==> src/rtl/fb_write_arbiter.sv <==
// Framebuffer write-port arbiter: round-robin between trajectory and text clients plus a full-screen clear engine.
// Optional FB_ARB_VBLANK_SYNC_EN defers each clear to the next iVS falling edge.
module fb_write_arbiter #(
  parameter int ADDR_W   = 19,
  parameter int DATA_W   = 3,
  parameter int NUM_PIX  = 307200,
  parameter int BG_INDEX = 0
) (
  input  logic              iVGA_CLK,
  input  logic              iRST_n,
  input  logic              iVS,
  input  logic              clr_req,
  output logic              clr_busy,
  input  logic              trj_req,
  input  logic [ADDR_W-1:0] trj_addr,
  input  logic [DATA_W-1:0] trj_data,
  output logic              trj_ack,
  input  logic              txt_req,
  input  logic [ADDR_W-1:0] txt_addr,
  input  logic [DATA_W-1:0] txt_data,
  output logic              txt_ack,
  output logic              mem_wenable,
  output logic [ADDR_W-1:0] mem_waddr,
  output logic [DATA_W-1:0] mem_wdata
);

  localparam logic [ADDR_W-1:0] C_LAST_ADDR = ADDR_W'(NUM_PIX - 1);
  localparam logic [DATA_W-1:0] C_BG        = DATA_W'(BG_INDEX);

`ifdef FB_ARB_VBLANK_SYNC_EN
  typedef enum logic [1:0] {S_IDLE, S_PEND, S_CLEAR} state_t;
`else
  typedef enum logic [1:0] {S_IDLE, S_CLEAR} state_t;
`endif

  state_t            r_state, w_state_nxt;
  logic [ADDR_W-1:0] r_cnt, w_cnt_nxt;
  logic              r_trj_req, r_txt_req;
  logic              r_last_txt, w_last_txt_nxt;
  logic              w_busy_nxt, w_wen_nxt, w_trj_ack_nxt, w_txt_ack_nxt;
  logic [ADDR_W-1:0] w_waddr_nxt;
  logic [DATA_W-1:0] w_wdata_nxt;
  logic              w_serve, w_trj_elig, w_txt_elig, w_pick_trj, w_pick_txt;

`ifdef FB_ARB_VBLANK_SYNC_EN
  logic r_vs_prev;
  logic w_vs_fall;

  always_ff @(posedge iVGA_CLK or negedge iRST_n) begin
    if (!iRST_n) r_vs_prev <= 1'b0;
    else         r_vs_prev <= iVS;
  end

  assign w_vs_fall = r_vs_prev & ~iVS;
`else
  logic w_unused_vs;
  assign w_unused_vs = iVS;
`endif

  // Requests are registered first; a client whose ack is high is still
  // showing its old request in r_*_req, so it must not be re-granted.
  assign w_trj_elig = r_trj_req & ~trj_ack;
  assign w_txt_elig = r_txt_req & ~txt_ack;
  assign w_pick_trj = w_trj_elig & (r_last_txt | ~w_txt_elig);
  assign w_pick_txt = w_txt_elig & ~w_pick_trj;

  always_comb begin
    w_state_nxt    = r_state;
    w_cnt_nxt      = r_cnt;
    w_last_txt_nxt = r_last_txt;
    w_busy_nxt     = 1'b0;
    w_wen_nxt      = 1'b0;
    w_waddr_nxt    = '0;
    w_wdata_nxt    = '0;
    w_trj_ack_nxt  = 1'b0;
    w_txt_ack_nxt  = 1'b0;
    w_serve        = 1'b0;

    case (r_state)
      S_IDLE: begin
        if (clr_req) begin
          w_busy_nxt = 1'b1;
          w_cnt_nxt  = '0;
`ifdef FB_ARB_VBLANK_SYNC_EN
          w_state_nxt = S_PEND;
`else
          w_state_nxt = S_CLEAR;
`endif
        end else begin
          w_serve = 1'b1;
        end
      end
`ifdef FB_ARB_VBLANK_SYNC_EN
      S_PEND: begin
        w_busy_nxt = 1'b1;
        if (w_vs_fall) begin
          w_state_nxt = S_CLEAR;
          w_cnt_nxt   = '0;
        end else begin
          w_serve = 1'b1;
        end
      end
`endif
      S_CLEAR: begin
        w_busy_nxt  = 1'b1;
        w_wen_nxt   = 1'b1;
        w_waddr_nxt = r_cnt;
        w_wdata_nxt = C_BG;
        if (r_cnt == C_LAST_ADDR) begin
          w_state_nxt = S_IDLE;
          w_busy_nxt  = 1'b0;
          w_cnt_nxt   = '0;
        end else begin
          w_cnt_nxt = r_cnt + 1'b1;
        end
      end
      default: w_state_nxt = S_IDLE;
    endcase

    if (w_serve) begin
      if (w_pick_trj) begin
        w_wen_nxt      = 1'b1;
        w_waddr_nxt    = trj_addr;
        w_wdata_nxt    = trj_data;
        w_trj_ack_nxt  = 1'b1;
        w_last_txt_nxt = 1'b0;
      end else if (w_pick_txt) begin
        w_wen_nxt      = 1'b1;
        w_waddr_nxt    = txt_addr;
        w_wdata_nxt    = txt_data;
        w_txt_ack_nxt  = 1'b1;
        w_last_txt_nxt = 1'b1;
      end
    end
  end

  always_ff @(posedge iVGA_CLK or negedge iRST_n) begin
    if (!iRST_n) begin
      r_state     <= S_IDLE;
      r_cnt       <= '0;
      r_trj_req   <= 1'b0;
      r_txt_req   <= 1'b0;
      r_last_txt  <= 1'b1;
      clr_busy    <= 1'b0;
      trj_ack     <= 1'b0;
      txt_ack     <= 1'b0;
      mem_wenable <= 1'b0;
      mem_waddr   <= '0;
      mem_wdata   <= '0;
    end else begin
      r_state     <= w_state_nxt;
      r_cnt       <= w_cnt_nxt;
      r_trj_req   <= trj_req;
      r_txt_req   <= txt_req;
      r_last_txt  <= w_last_txt_nxt;
      clr_busy    <= w_busy_nxt;
      trj_ack     <= w_trj_ack_nxt;
      txt_ack     <= w_txt_ack_nxt;
      mem_wenable <= w_wen_nxt;
      mem_waddr   <= w_waddr_nxt;
      mem_wdata   <= w_wdata_nxt;
    end
  end

endmodule

==> config.mk <==
export PLATFORM = asap7
export DESIGN_NAME = fb_write_arbiter
export DESIGN_NICKNAME = d
export VERILOG_FILES = /design/src/rtl/fb_write_arbiter.sv
export SDC_FILE = /design/constraint.sdc
export NUM_CORES = 1
export LEC_CHECK = 0
export BUFFER_PORTS_ARGS = -buffer_cell BUFx2_ASAP7_75t_R
export CORE_ASPECT_RATIO = 1.75
export CORE_MARGIN = 3
export CORE_UTILIZATION = 35
export CORNER = TC
export CTS_CLUSTER_SIZE = 30
export DETAILED_ROUTE_END_ITERATION = 16
export PLACE_DENSITY = 0.62
export SYNTH_ARGS = -nofsm -noshare
export SYNTH_HDL_FRONTEND = slang
export SYNTH_SLANG_ARGS = --single-unit
==> constraint.sdc <==
# times in ps, capacitances in fF
create_clock -name iVGA_CLK -period 534 [get_ports iVGA_CLK]
set_input_delay 106.8 -clock iVGA_CLK [delete_from_list [all_inputs] [get_ports iVGA_CLK]]
set_output_delay 106.8 -clock iVGA_CLK [all_outputs]
set_load 0.5 [all_outputs]
==> results_tabular.tex, run 1 <==
\begin{tabular}{lr}
\hline
Metric & Value \\
\hline
\multicolumn{2}{l}{\textbf{Outcome}} \\
\quad Outcome & finished clean \\
\multicolumn{2}{l}{\textbf{GRT}} \\
\quad Number of global-route vias before repair & 2659 \\
\quad Maximum number of pins on one net before global-route repair & 50 \\
\quad Overall Global Routing Usage & 4.32\% \\
\quad Wire length of the first global-routing pass & 1.44 mm \\
\quad Overall overflow remaining after global route & 0 \\
\multicolumn{2}{l}{\textbf{Min path}} \\
\quad Path class of the lowest-slack min-delay path & in2reg \\
\quad Worst hold path cell count & 1 \\
\quad Startpoint of the most critical hold path & trj\_req \\
\quad Capture endpoint of the worst hold path & r\_trj\_req \\
\multicolumn{2}{l}{\textbf{Critical path}} \\
\quad Critical Path Stages & 5 \\
\quad Cell repeated most along the worst path & OR4x1\_ASAP7\_75t\_R \\
\quad Startpoint type of the worst setup path & register \\
\quad Crit end category & register \\
\quad Worst setup path category & reg2reg \\
\quad Capturing point of the worst reg2reg path & r\_cnt[18] \\
\quad Data arrival time of the worst path & 382 ps \\
\quad Cell-by-cell listing of the critical path & OR4x1 > OR4x1 > OR5x1 > AO21x1 > AO22x2 \\
\quad RR Startpoint & r\_cnt[2] \\
\quad Worst setup slack for register-to-register paths & 207 ps \\
\quad Worst Path Buf+Inv & 0 \\
\quad Crit path largest cell delay & 76 ps \\
\quad Number of cells traversed by the worst register-to-register path & 5 \\
\quad Gate family responsible for the most delay along the worst path & simple AND/OR/NAND/NOR gates \\
\quad Master of the slowest instance on the critical path & DFFASRHQNx1\_ASAP7\_75t\_R \\
\quad Crit path max fanout & 10 \\
\quad Critical Path RT & 589 ps \\
\multicolumn{2}{l}{\textbf{Yosys}} \\
\quad Avg Cell Area, Syn & 0.144 um2 \\
\quad Synth async-reset ratio & 100\% \\
\quad Yosys warns & 1 \\
\quad Leading area contributor after synthesis & DFFASRHQNx1\_ASAP7\_75t\_R \\
\quad Total standard cell area after synthesis & 36.1 um2 \\
\quad Dominant synthesized flop cell & DFFASRHQNx1\_ASAP7\_75t\_R \\
\quad Yosys cell types & 28 \\
\quad Synthesis-stage register bit count & 49 \\
\quad Synth top area share & 51.5\% \\
\quad Post-Syn Instances & 250 \\
\quad Cell types occupying the most area after synthesis & DFFASRHQNx1\_ASAP7\_75t\_R, INVx1\_ASAP7\_75t\_R, AO21x1\_ASAP7\_75t\_R \\
\quad Fraction of the yosys area taken by sequential cells & 51.5\% \\
\multicolumn{2}{l}{\textbf{CTS}} \\
\quad Post-CTS Setup Inserts & 0 \\
\quad Number of CTS-inserted buffers & 5 \\
\quad H-tree lvl count & 2 \\
\quad Number of sinks on the clock net & 49 \\
\quad Clock transition at the registers of the reported paths & 26 ps \\
\quad TritonCTS clock tree & built \\
\quad Worst-case clock buffer depth & 2 \\
\quad Insertion delay to the later sink of the worst-skew pair & 58 ps \\
\quad CTS Root Buffer Type & BUFx4\_ASAP7\_75t\_R \\
\quad Post-CTS Resized & 0 \\
\quad Number of buffers inserted by hold repair at cts & 0 \\
\multicolumn{2}{l}{\textbf{Job}} \\
\quad Count of max-cap constraint violations & 0 \\
\multicolumn{2}{l}{\textbf{STA}} \\
\quad Final number of max-transition violations & 0 \\
\quad Slew at the pin closest to its max-slew limit & 231 ps \\
\quad Final setup viols & 0 \\
\quad Minimum clock period after layout & 327 ps \\
\quad Worst max-slew margin expressed relative to the limit & 27.7\% \\
\quad Final Hold Vio Count & 0 \\
\quad Setup TNS after final layout & 0 ps \\
\quad Clock skew & 3.13 ps \\
\quad Share of the cycle needed by the critical path after routing & 61.2\% \\
\quad Highest attainable clock frequency & 3.06 GHz \\
\quad Setup repair after global routing missed its margin & false \\
\multicolumn{2}{l}{\textbf{Drt}} \\
\quad Number of design rule violations left after detail routing & 0 \\
\quad Pre-Repair DR Iteration Count & 2 \\
\quad DR WL/cell & 2.07 um \\
\quad M3 wire length & 429 um \\
\quad Count of vias placed by the detailed router & 2710 \\
\quad Per-cell via count in the routed design & 5.84 \\
\quad Final WL & 961 um \\
\quad M2 routed wirelength after detailed routing & 314 um \\
\quad Number of nets with antenna violations after detailed routing & 0 \\
\quad Iteration-0 DRC count of the detailed router & 80 \\
\quad Amount of wire on M4 after detailed routing & 104 um \\
\multicolumn{2}{l}{\textbf{Floorplanning}} \\
\quad Floorplan die area & 266 um2 \\
\quad Initial cell density of the core & 36.6\% \\
\quad Die Width & 13.7 um \\
\quad Height of the chip & 19.4 um \\
\quad Core Region & 98.7 um2 \\
\quad Std-Cell Rows & 48 \\
\quad Top Ports & 76 \\
\multicolumn{2}{l}{\textbf{Placement}} \\
\quad Input/output buffers & 74 \\
\quad Final weighted congestion in routability-driven placement & 0.533 \\
\quad Detail Placement HPWL & 775 um \\
\quad Number of cells in the design after placement & 456 \\
\multicolumn{2}{l}{\textbf{Layout}} \\
\quad Layout Area Growth over Synthesis & 28.2\% \\
\quad Most common library cell in the layout ignoring fill and taps & BUFx2\_ASAP7\_75t\_R \\
\quad Post-route non-filler standard cell count & 464 \\
\quad Layout Nets & 417 \\
\quad Number of filler instances in the final layout & 550 \\
\quad Commonest cells after routing, fill and taps aside & BUFx2\_ASAP7\_75t\_R, INVx1\_ASAP7\_75t\_R, DFFASRHQNx1\_ASAP7\_75t\_R, TIEHIx1\_ASAP7\_75t\_R, AO21x1\_ASAP7\_75t\_R \\
\quad Antenna fix cells & 0 \\
\quad Area used by sequential logic in the layout & 18.6 um2 \\
\quad Area occupied by multi-input gates & 14.1 um2 \\
\quad Fraction of layout cells with a size suffix above 1 & 32.9\% \\
\multicolumn{2}{l}{\textbf{Power}} \\
\quad Maximum ir drop on the vdd rail & 1.37 mV \\
\quad Power density over cell area & 5100 nW/um2 \\
\quad LEAKAGE & 31.9 nW \\
\quad Total power consumption of the routed design & 0.236 mW \\
\hline
\end{tabular}
==> metrics by stage <==
stage	hold WS [ps]	cell area, um2	util (%)	setup slack (ps)
floorplan	56.4	38.2	-	238
global placement	58.8	45.4	46.0	159
detailed placement	58.7	45.4	46.0	158
CTS	45.2	46.2	46.9	210
global route	42.7	46.2	46.9	201
finish	46.4	46.2	46.9	207
==> registers in the layout (all words and copies together), names as in the netlist <==
| register | cells |
|---|---|
| r_last_txt | 1 |
| r_state | 1 |
| mem_waddr | 19 |
| mem_wdata | 3 |
| clr_busy | 1 |
| mem_wenable | 1 |
| r_txt_req | 1 |
| txt_ack | 1 |
| trj_ack | 1 |
| r_cnt | 19 |
| r_trj_req | 1 |
==> power by group <==
part | leakage (nW) | internal (mW) | switching, mW
sequential | 7.79 | 0.100 | 0.0135
combinational | 23.1 | 0.0335 | 0.0283
clock | 0.981 | 0.0259 | 0.0342
==> synthesized netlist by cell type, types with 4 or more instances <==
cell / number
OR2x2_ASAP7_75t_R: 15
AND3x1_ASAP7_75t_R: 9
DFFASRHQNx1_ASAP7_75t_R: 49
AO32x1_ASAP7_75t_R: 5
AO222x2_ASAP7_75t_R: 7
OR4x1_ASAP7_75t_R: 12
INVx1_ASAP7_75t_R: 53
AO22x1_ASAP7_75t_R: 12
AND2x2_ASAP7_75t_R: 7
OA21x2_ASAP7_75t_R: 5
AO21x1_ASAP7_75t_R: 25
BUFx2_ASAP7_75t_R: 11
OAI21x1_ASAP7_75t_R: 5
NOR2x1_ASAP7_75t_R: 4
NAND2x1_ASAP7_75t_R: 4
OR3x1_ASAP7_75t_R: 9
==> routing by layer <==
layer / track usage (%) / share of wire, % / vias to the layer above
M7: 0 / 0 / -
M1: - / - / 1034
M4: 1.96 / 11 / 51
M6: 0 / 0 / 2
M5: 3.39 / 12 / 2
M2: 8.07 / 33 / 1467
M3: 7.94 / 45 / 154
==> how the worst max path moves through the flow <==
stage	startpoint	to	slack, ps
2_1_floorplan	r_cnt[0]	r_cnt[18]	238
3_3_place_gp	clr_req	mem_waddr[15]	159
3_5_place_dp	clr_req	mem_waddr[10]	158
4_1_cts	r_cnt[2]	r_cnt[18]	210
5_1_grt	r_cnt[2]	r_cnt[18]	201
6_report	r_cnt[2]	r_cnt[18]	207
==> layout make-up <==
cell class / count / area share, %
tie cells: 49 / 4.63
inverters: 53 / 5.01
well taps: 96 / 6.05
flip-flops and latches: 49 / 40.2
multi-input cells: 134 / 30.5
clock buffers: 7 / 1.64
repair buffers: 75 / 11.9
clock inverters: 1 / 0.158
==> cell families (layout without fill, tap and decap cells) <==
logic type,after synthesis,in the layout,synth area share (%)
AO/OA/AOI/OAI,66,66,20.9
XOR/XNOR,1,1,0.445
buffers and inverters,66,136,9.30
flip-flops,49,49,51.5
other,1,49,0.121
AND/OR/NAND/NOR,67,67,17.7
(Power assumes the default switching activity.)
==> run 2: changes to the inputs <==
--- a/config.mk
+++ b/config.mk
@@ -12,7 +12,7 @@
 export CORNER = TC
 export CTS_CLUSTER_SIZE = 30
 export DETAILED_ROUTE_END_ITERATION = 16
-export PLACE_DENSITY = 0.62
+export PLACE_DENSITY = 0.64
 export SYNTH_ARGS = -nofsm -noshare
 export SYNTH_HDL_FRONTEND = slang
 export SYNTH_SLANG_ARGS = --single-unit
==> constraint.sdc (replaced) <==
# times in ps, capacitances in fF
create_clock -name iVGA_CLK -period 296 [get_ports iVGA_CLK]
set_input_delay 59.2 -clock iVGA_CLK [delete_from_list [all_inputs] [get_ports iVGA_CLK]]
set_output_delay 59.2 -clock iVGA_CLK [all_outputs]
set_load 0.5 [all_outputs]
==> run 2 against run 1 <==
Setup slack got worse by 190 ps. Register-to-register slack got worse by 190 ps. Cell area increased by 4.8%. Critical path depth increased by 1. First-iteration DRC count decreased by 49%. Clock power increased by 81%. Via count increased by 3.1%. Largest power group unchanged.
==> results_tabular.tex, run 2 (synthesized netlist as in run 1, its figures left out) <==
\begin{tabular}{lr}
\hline
Metric & Value \\
\hline
\multicolumn{2}{l}{\textbf{Critical path}} \\
\quad Cell repeated most along the worst path & OR4x1\_ASAP7\_75t\_R \\
\quad Cell-by-cell listing of the critical path & OR4x1 > OR4x1 > BUFx3 > OR4x1 > OA21x2 > NOR2x1 \\
\quad Crit path largest cell delay & 69 ps \\
\quad Gate family responsible for the most delay along the worst path & simple AND/OR/NAND/NOR gates \\
\quad Data arrival time of the worst path & 320 ps \\
\quad Worst setup path category & reg2reg \\
\quad Critical Path RT & 338 ps \\
\quad Startpoint type of the worst setup path & register \\
\quad Crit path max fanout & 5 \\
\quad Worst Path Buf+Inv & 1 \\
\quad Crit end category & register \\
\quad Master of the slowest instance on the critical path & DFFASRHQNx1\_ASAP7\_75t\_R \\
\multicolumn{2}{l}{\textbf{Floorplanning}} \\
\quad Initial cell density of the core & 36.6\% \\
\quad Std-Cell Rows & 48 \\
\quad Core Region & 98.7 um2 \\
\quad Top Ports & 76 \\
\quad Floorplan die area & 266 um2 \\
\quad Die Width & 13.7 um \\
\quad Height of the chip & 19.4 um \\
\multicolumn{2}{l}{\textbf{CTS}} \\
\quad Number of sinks on the clock net & 49 \\
\quad Insertion delay to the later sink of the worst-skew pair & 58 ps \\
\quad Number of CTS-inserted buffers & 5 \\
\quad Worst-case clock buffer depth & 2 \\
\quad CTS Root Buffer Type & BUFx4\_ASAP7\_75t\_R \\
\quad Clock transition at the registers of the reported paths & 27 ps \\
\quad H-tree lvl count & 2 \\
\quad Post-CTS Resized & 0 \\
\quad TritonCTS clock tree & built \\
\multicolumn{2}{l}{\textbf{Layout}} \\
\quad Post-route design area & 48.5 um2 \\
\quad Largest registers & mem\_waddr x19, r\_cnt x19, mem\_wdata x3 \\
\quad Most common library cell in the layout ignoring fill and taps & BUFx2\_ASAP7\_75t\_R \\
\quad Antenna fix cells & 0 \\
\quad Fraction of layout cells with a size suffix above 1 & 37.2\% \\
\quad Layout Area Growth over Synthesis & 34.4\% \\
\quad Layout Nets & 442 \\
\quad Commonest cells after routing, fill and taps aside & BUFx2\_ASAP7\_75t\_R, INVx1\_ASAP7\_75t\_R, DFFASRHQNx1\_ASAP7\_75t\_R, TIEHIx1\_ASAP7\_75t\_R, AO21x1\_ASAP7\_75t\_R \\
\quad Number of filler instances in the final layout & 563 \\
\multicolumn{2}{l}{\textbf{Drt}} \\
\quad Pre-Repair DR Iteration Count & 4 \\
\quad Final WL & 973 um \\
\quad Iteration-0 DRC count of the detailed router & 41 \\
\quad Number of design rule violations left after detail routing & 0 \\
\quad Number of nets with antenna violations after detailed routing & 0 \\
\quad Count of vias placed by the detailed router & 2793 \\
\quad DR WL/cell & 1.99 um \\
\quad Per-cell via count in the routed design & 5.71 \\
\multicolumn{2}{l}{\textbf{STA}} \\
\quad Minimum clock period after layout & 278 ps \\
\quad Clock skew & 3.76 ps \\
\quad Highest attainable clock frequency & 3.60 GHz \\
\quad Slew at the pin closest to its max-slew limit & 83.5 ps \\
\quad Share of the cycle needed by the critical path after routing & 93.8\% \\
\quad Worst max-slew margin expressed relative to the limit & 73.9\% \\
\quad Final setup viols & 0 \\
\quad Final number of max-transition violations & 0 \\
\quad Setup repair after global routing missed its margin & false \\
\quad Final Hold Vio Count & 0 \\
\quad Setup TNS after final layout & 0 ps \\
\multicolumn{2}{l}{\textbf{Placement}} \\
\quad Placed Instance Area & 47.5 um2 \\
\quad Input/output buffers & 74 \\
\quad Final weighted congestion in routability-driven placement & 0.551 \\
\quad Detail Placement HPWL & 841 um \\
\multicolumn{2}{l}{\textbf{Power}} \\
\quad Maximum ir drop on the vdd rail & 2.73 mV \\
\quad Power density over cell area & 9280 nW/um2 \\
\quad LEAKAGE & 36.0 nW \\
\quad Total power consumption of the routed design & 0.450 mW \\
\multicolumn{2}{l}{\textbf{GRT}} \\
\quad Overall overflow remaining after global route & 0 \\
\quad Maximum number of pins on one net before global-route repair & 20 \\
\quad Number of global-route vias before repair & 2728 \\
\quad Wire length of the first global-routing pass & 1.47 mm \\
\quad Overall Global Routing Usage & 4.41\% \\
\multicolumn{2}{l}{\textbf{Outcome}} \\
\quad Outcome & finished clean \\
\multicolumn{2}{l}{\textbf{Job}} \\
\quad Count of max-cap constraint violations & 0 \\
\multicolumn{2}{l}{\textbf{Min path}} \\
\quad Path class of the lowest-slack min-delay path & in2async \\
\hline
\end{tabular}
-- run 2: cell types whose count changed in the layout (fill, tap and decap cells not counted), sizes merged --
cell  previous run  this run
BUF             82       106
INV             54        55
-- run 2: cell type report --
type                    count  area, um2  share of cell area (%)
multi-input cells         134       14.1                    29.1
well taps                  96       2.80                    5.77
tie cells                  49       2.14                    4.42
flip-flops and latches     49       18.6                    38.3
repair buffers            100       7.70                    15.9
clock inverters             2      0.160                   0.331
inverters                  53       2.32                    4.78
clock buffers               6      0.685                    1.41
-- run 2: per-layer routing --
metal  vias to the layer above  GRT usage (%)  routed length, um
M1                        1084              -                  -
M2                        1507           7.73                289
M3                         147           8.92                479
M4                          47           1.77                107
M5                           4           3.15                 95
M6                           4              0                  0
M7                           -              0                  0
-- run 2: timing repair --
item,CTS,global route
hold buffers,2,0
setup buffers,0,0
hold endpoints to repair,2,0
-- run 2: power by group --
part           switching (mW)  leakage (nW)  total [mW]  internal, mW
clock                  0.0639          1.01       0.109        0.0451
combinational          0.0692          27.2       0.147        0.0778
sequential             0.0133          7.79       0.194         0.181
total                   0.146          36.0       0.450         0.304
-- run 2: final timing paths --
kind / end / slack (ps) / depth (start not counted) / startpoint
worst min register to register: r_last_txt / 59 / 1 / r_last_txt
worst max-delay path: r_cnt[16] / 18 / 6 / r_cnt[6]
min in group iVGA_CLK: r_txt_req / 14 / 2 / txt_req
worst max register to register: r_cnt[16] / 18 / 6 / r_cnt[6]
max in group asynchronous: r_cnt[1] / 217 / 2 / iRST_n
worst min-delay path: r_cnt[14] / 5 / 1 / iRST_n
-- run 2: through the flow --
stage | hold WS, ps | cells | utilization (%) | setup WS, ps
2_1_floorplan | 32.5 | 298 | - | 0.0308
3_3_place_gp | 58.4 | 479 | 48.1 | 21.5
3_5_place_dp | 60.1 | 479 | 48.1 | 20.1
4_1_cts | 3.80 | 489 | 49.1 | 19.4
5_1_grt | 4.43 | 489 | 49.1 | 11.7
6_report | 4.82 | 489 | 49.1 | 18.2
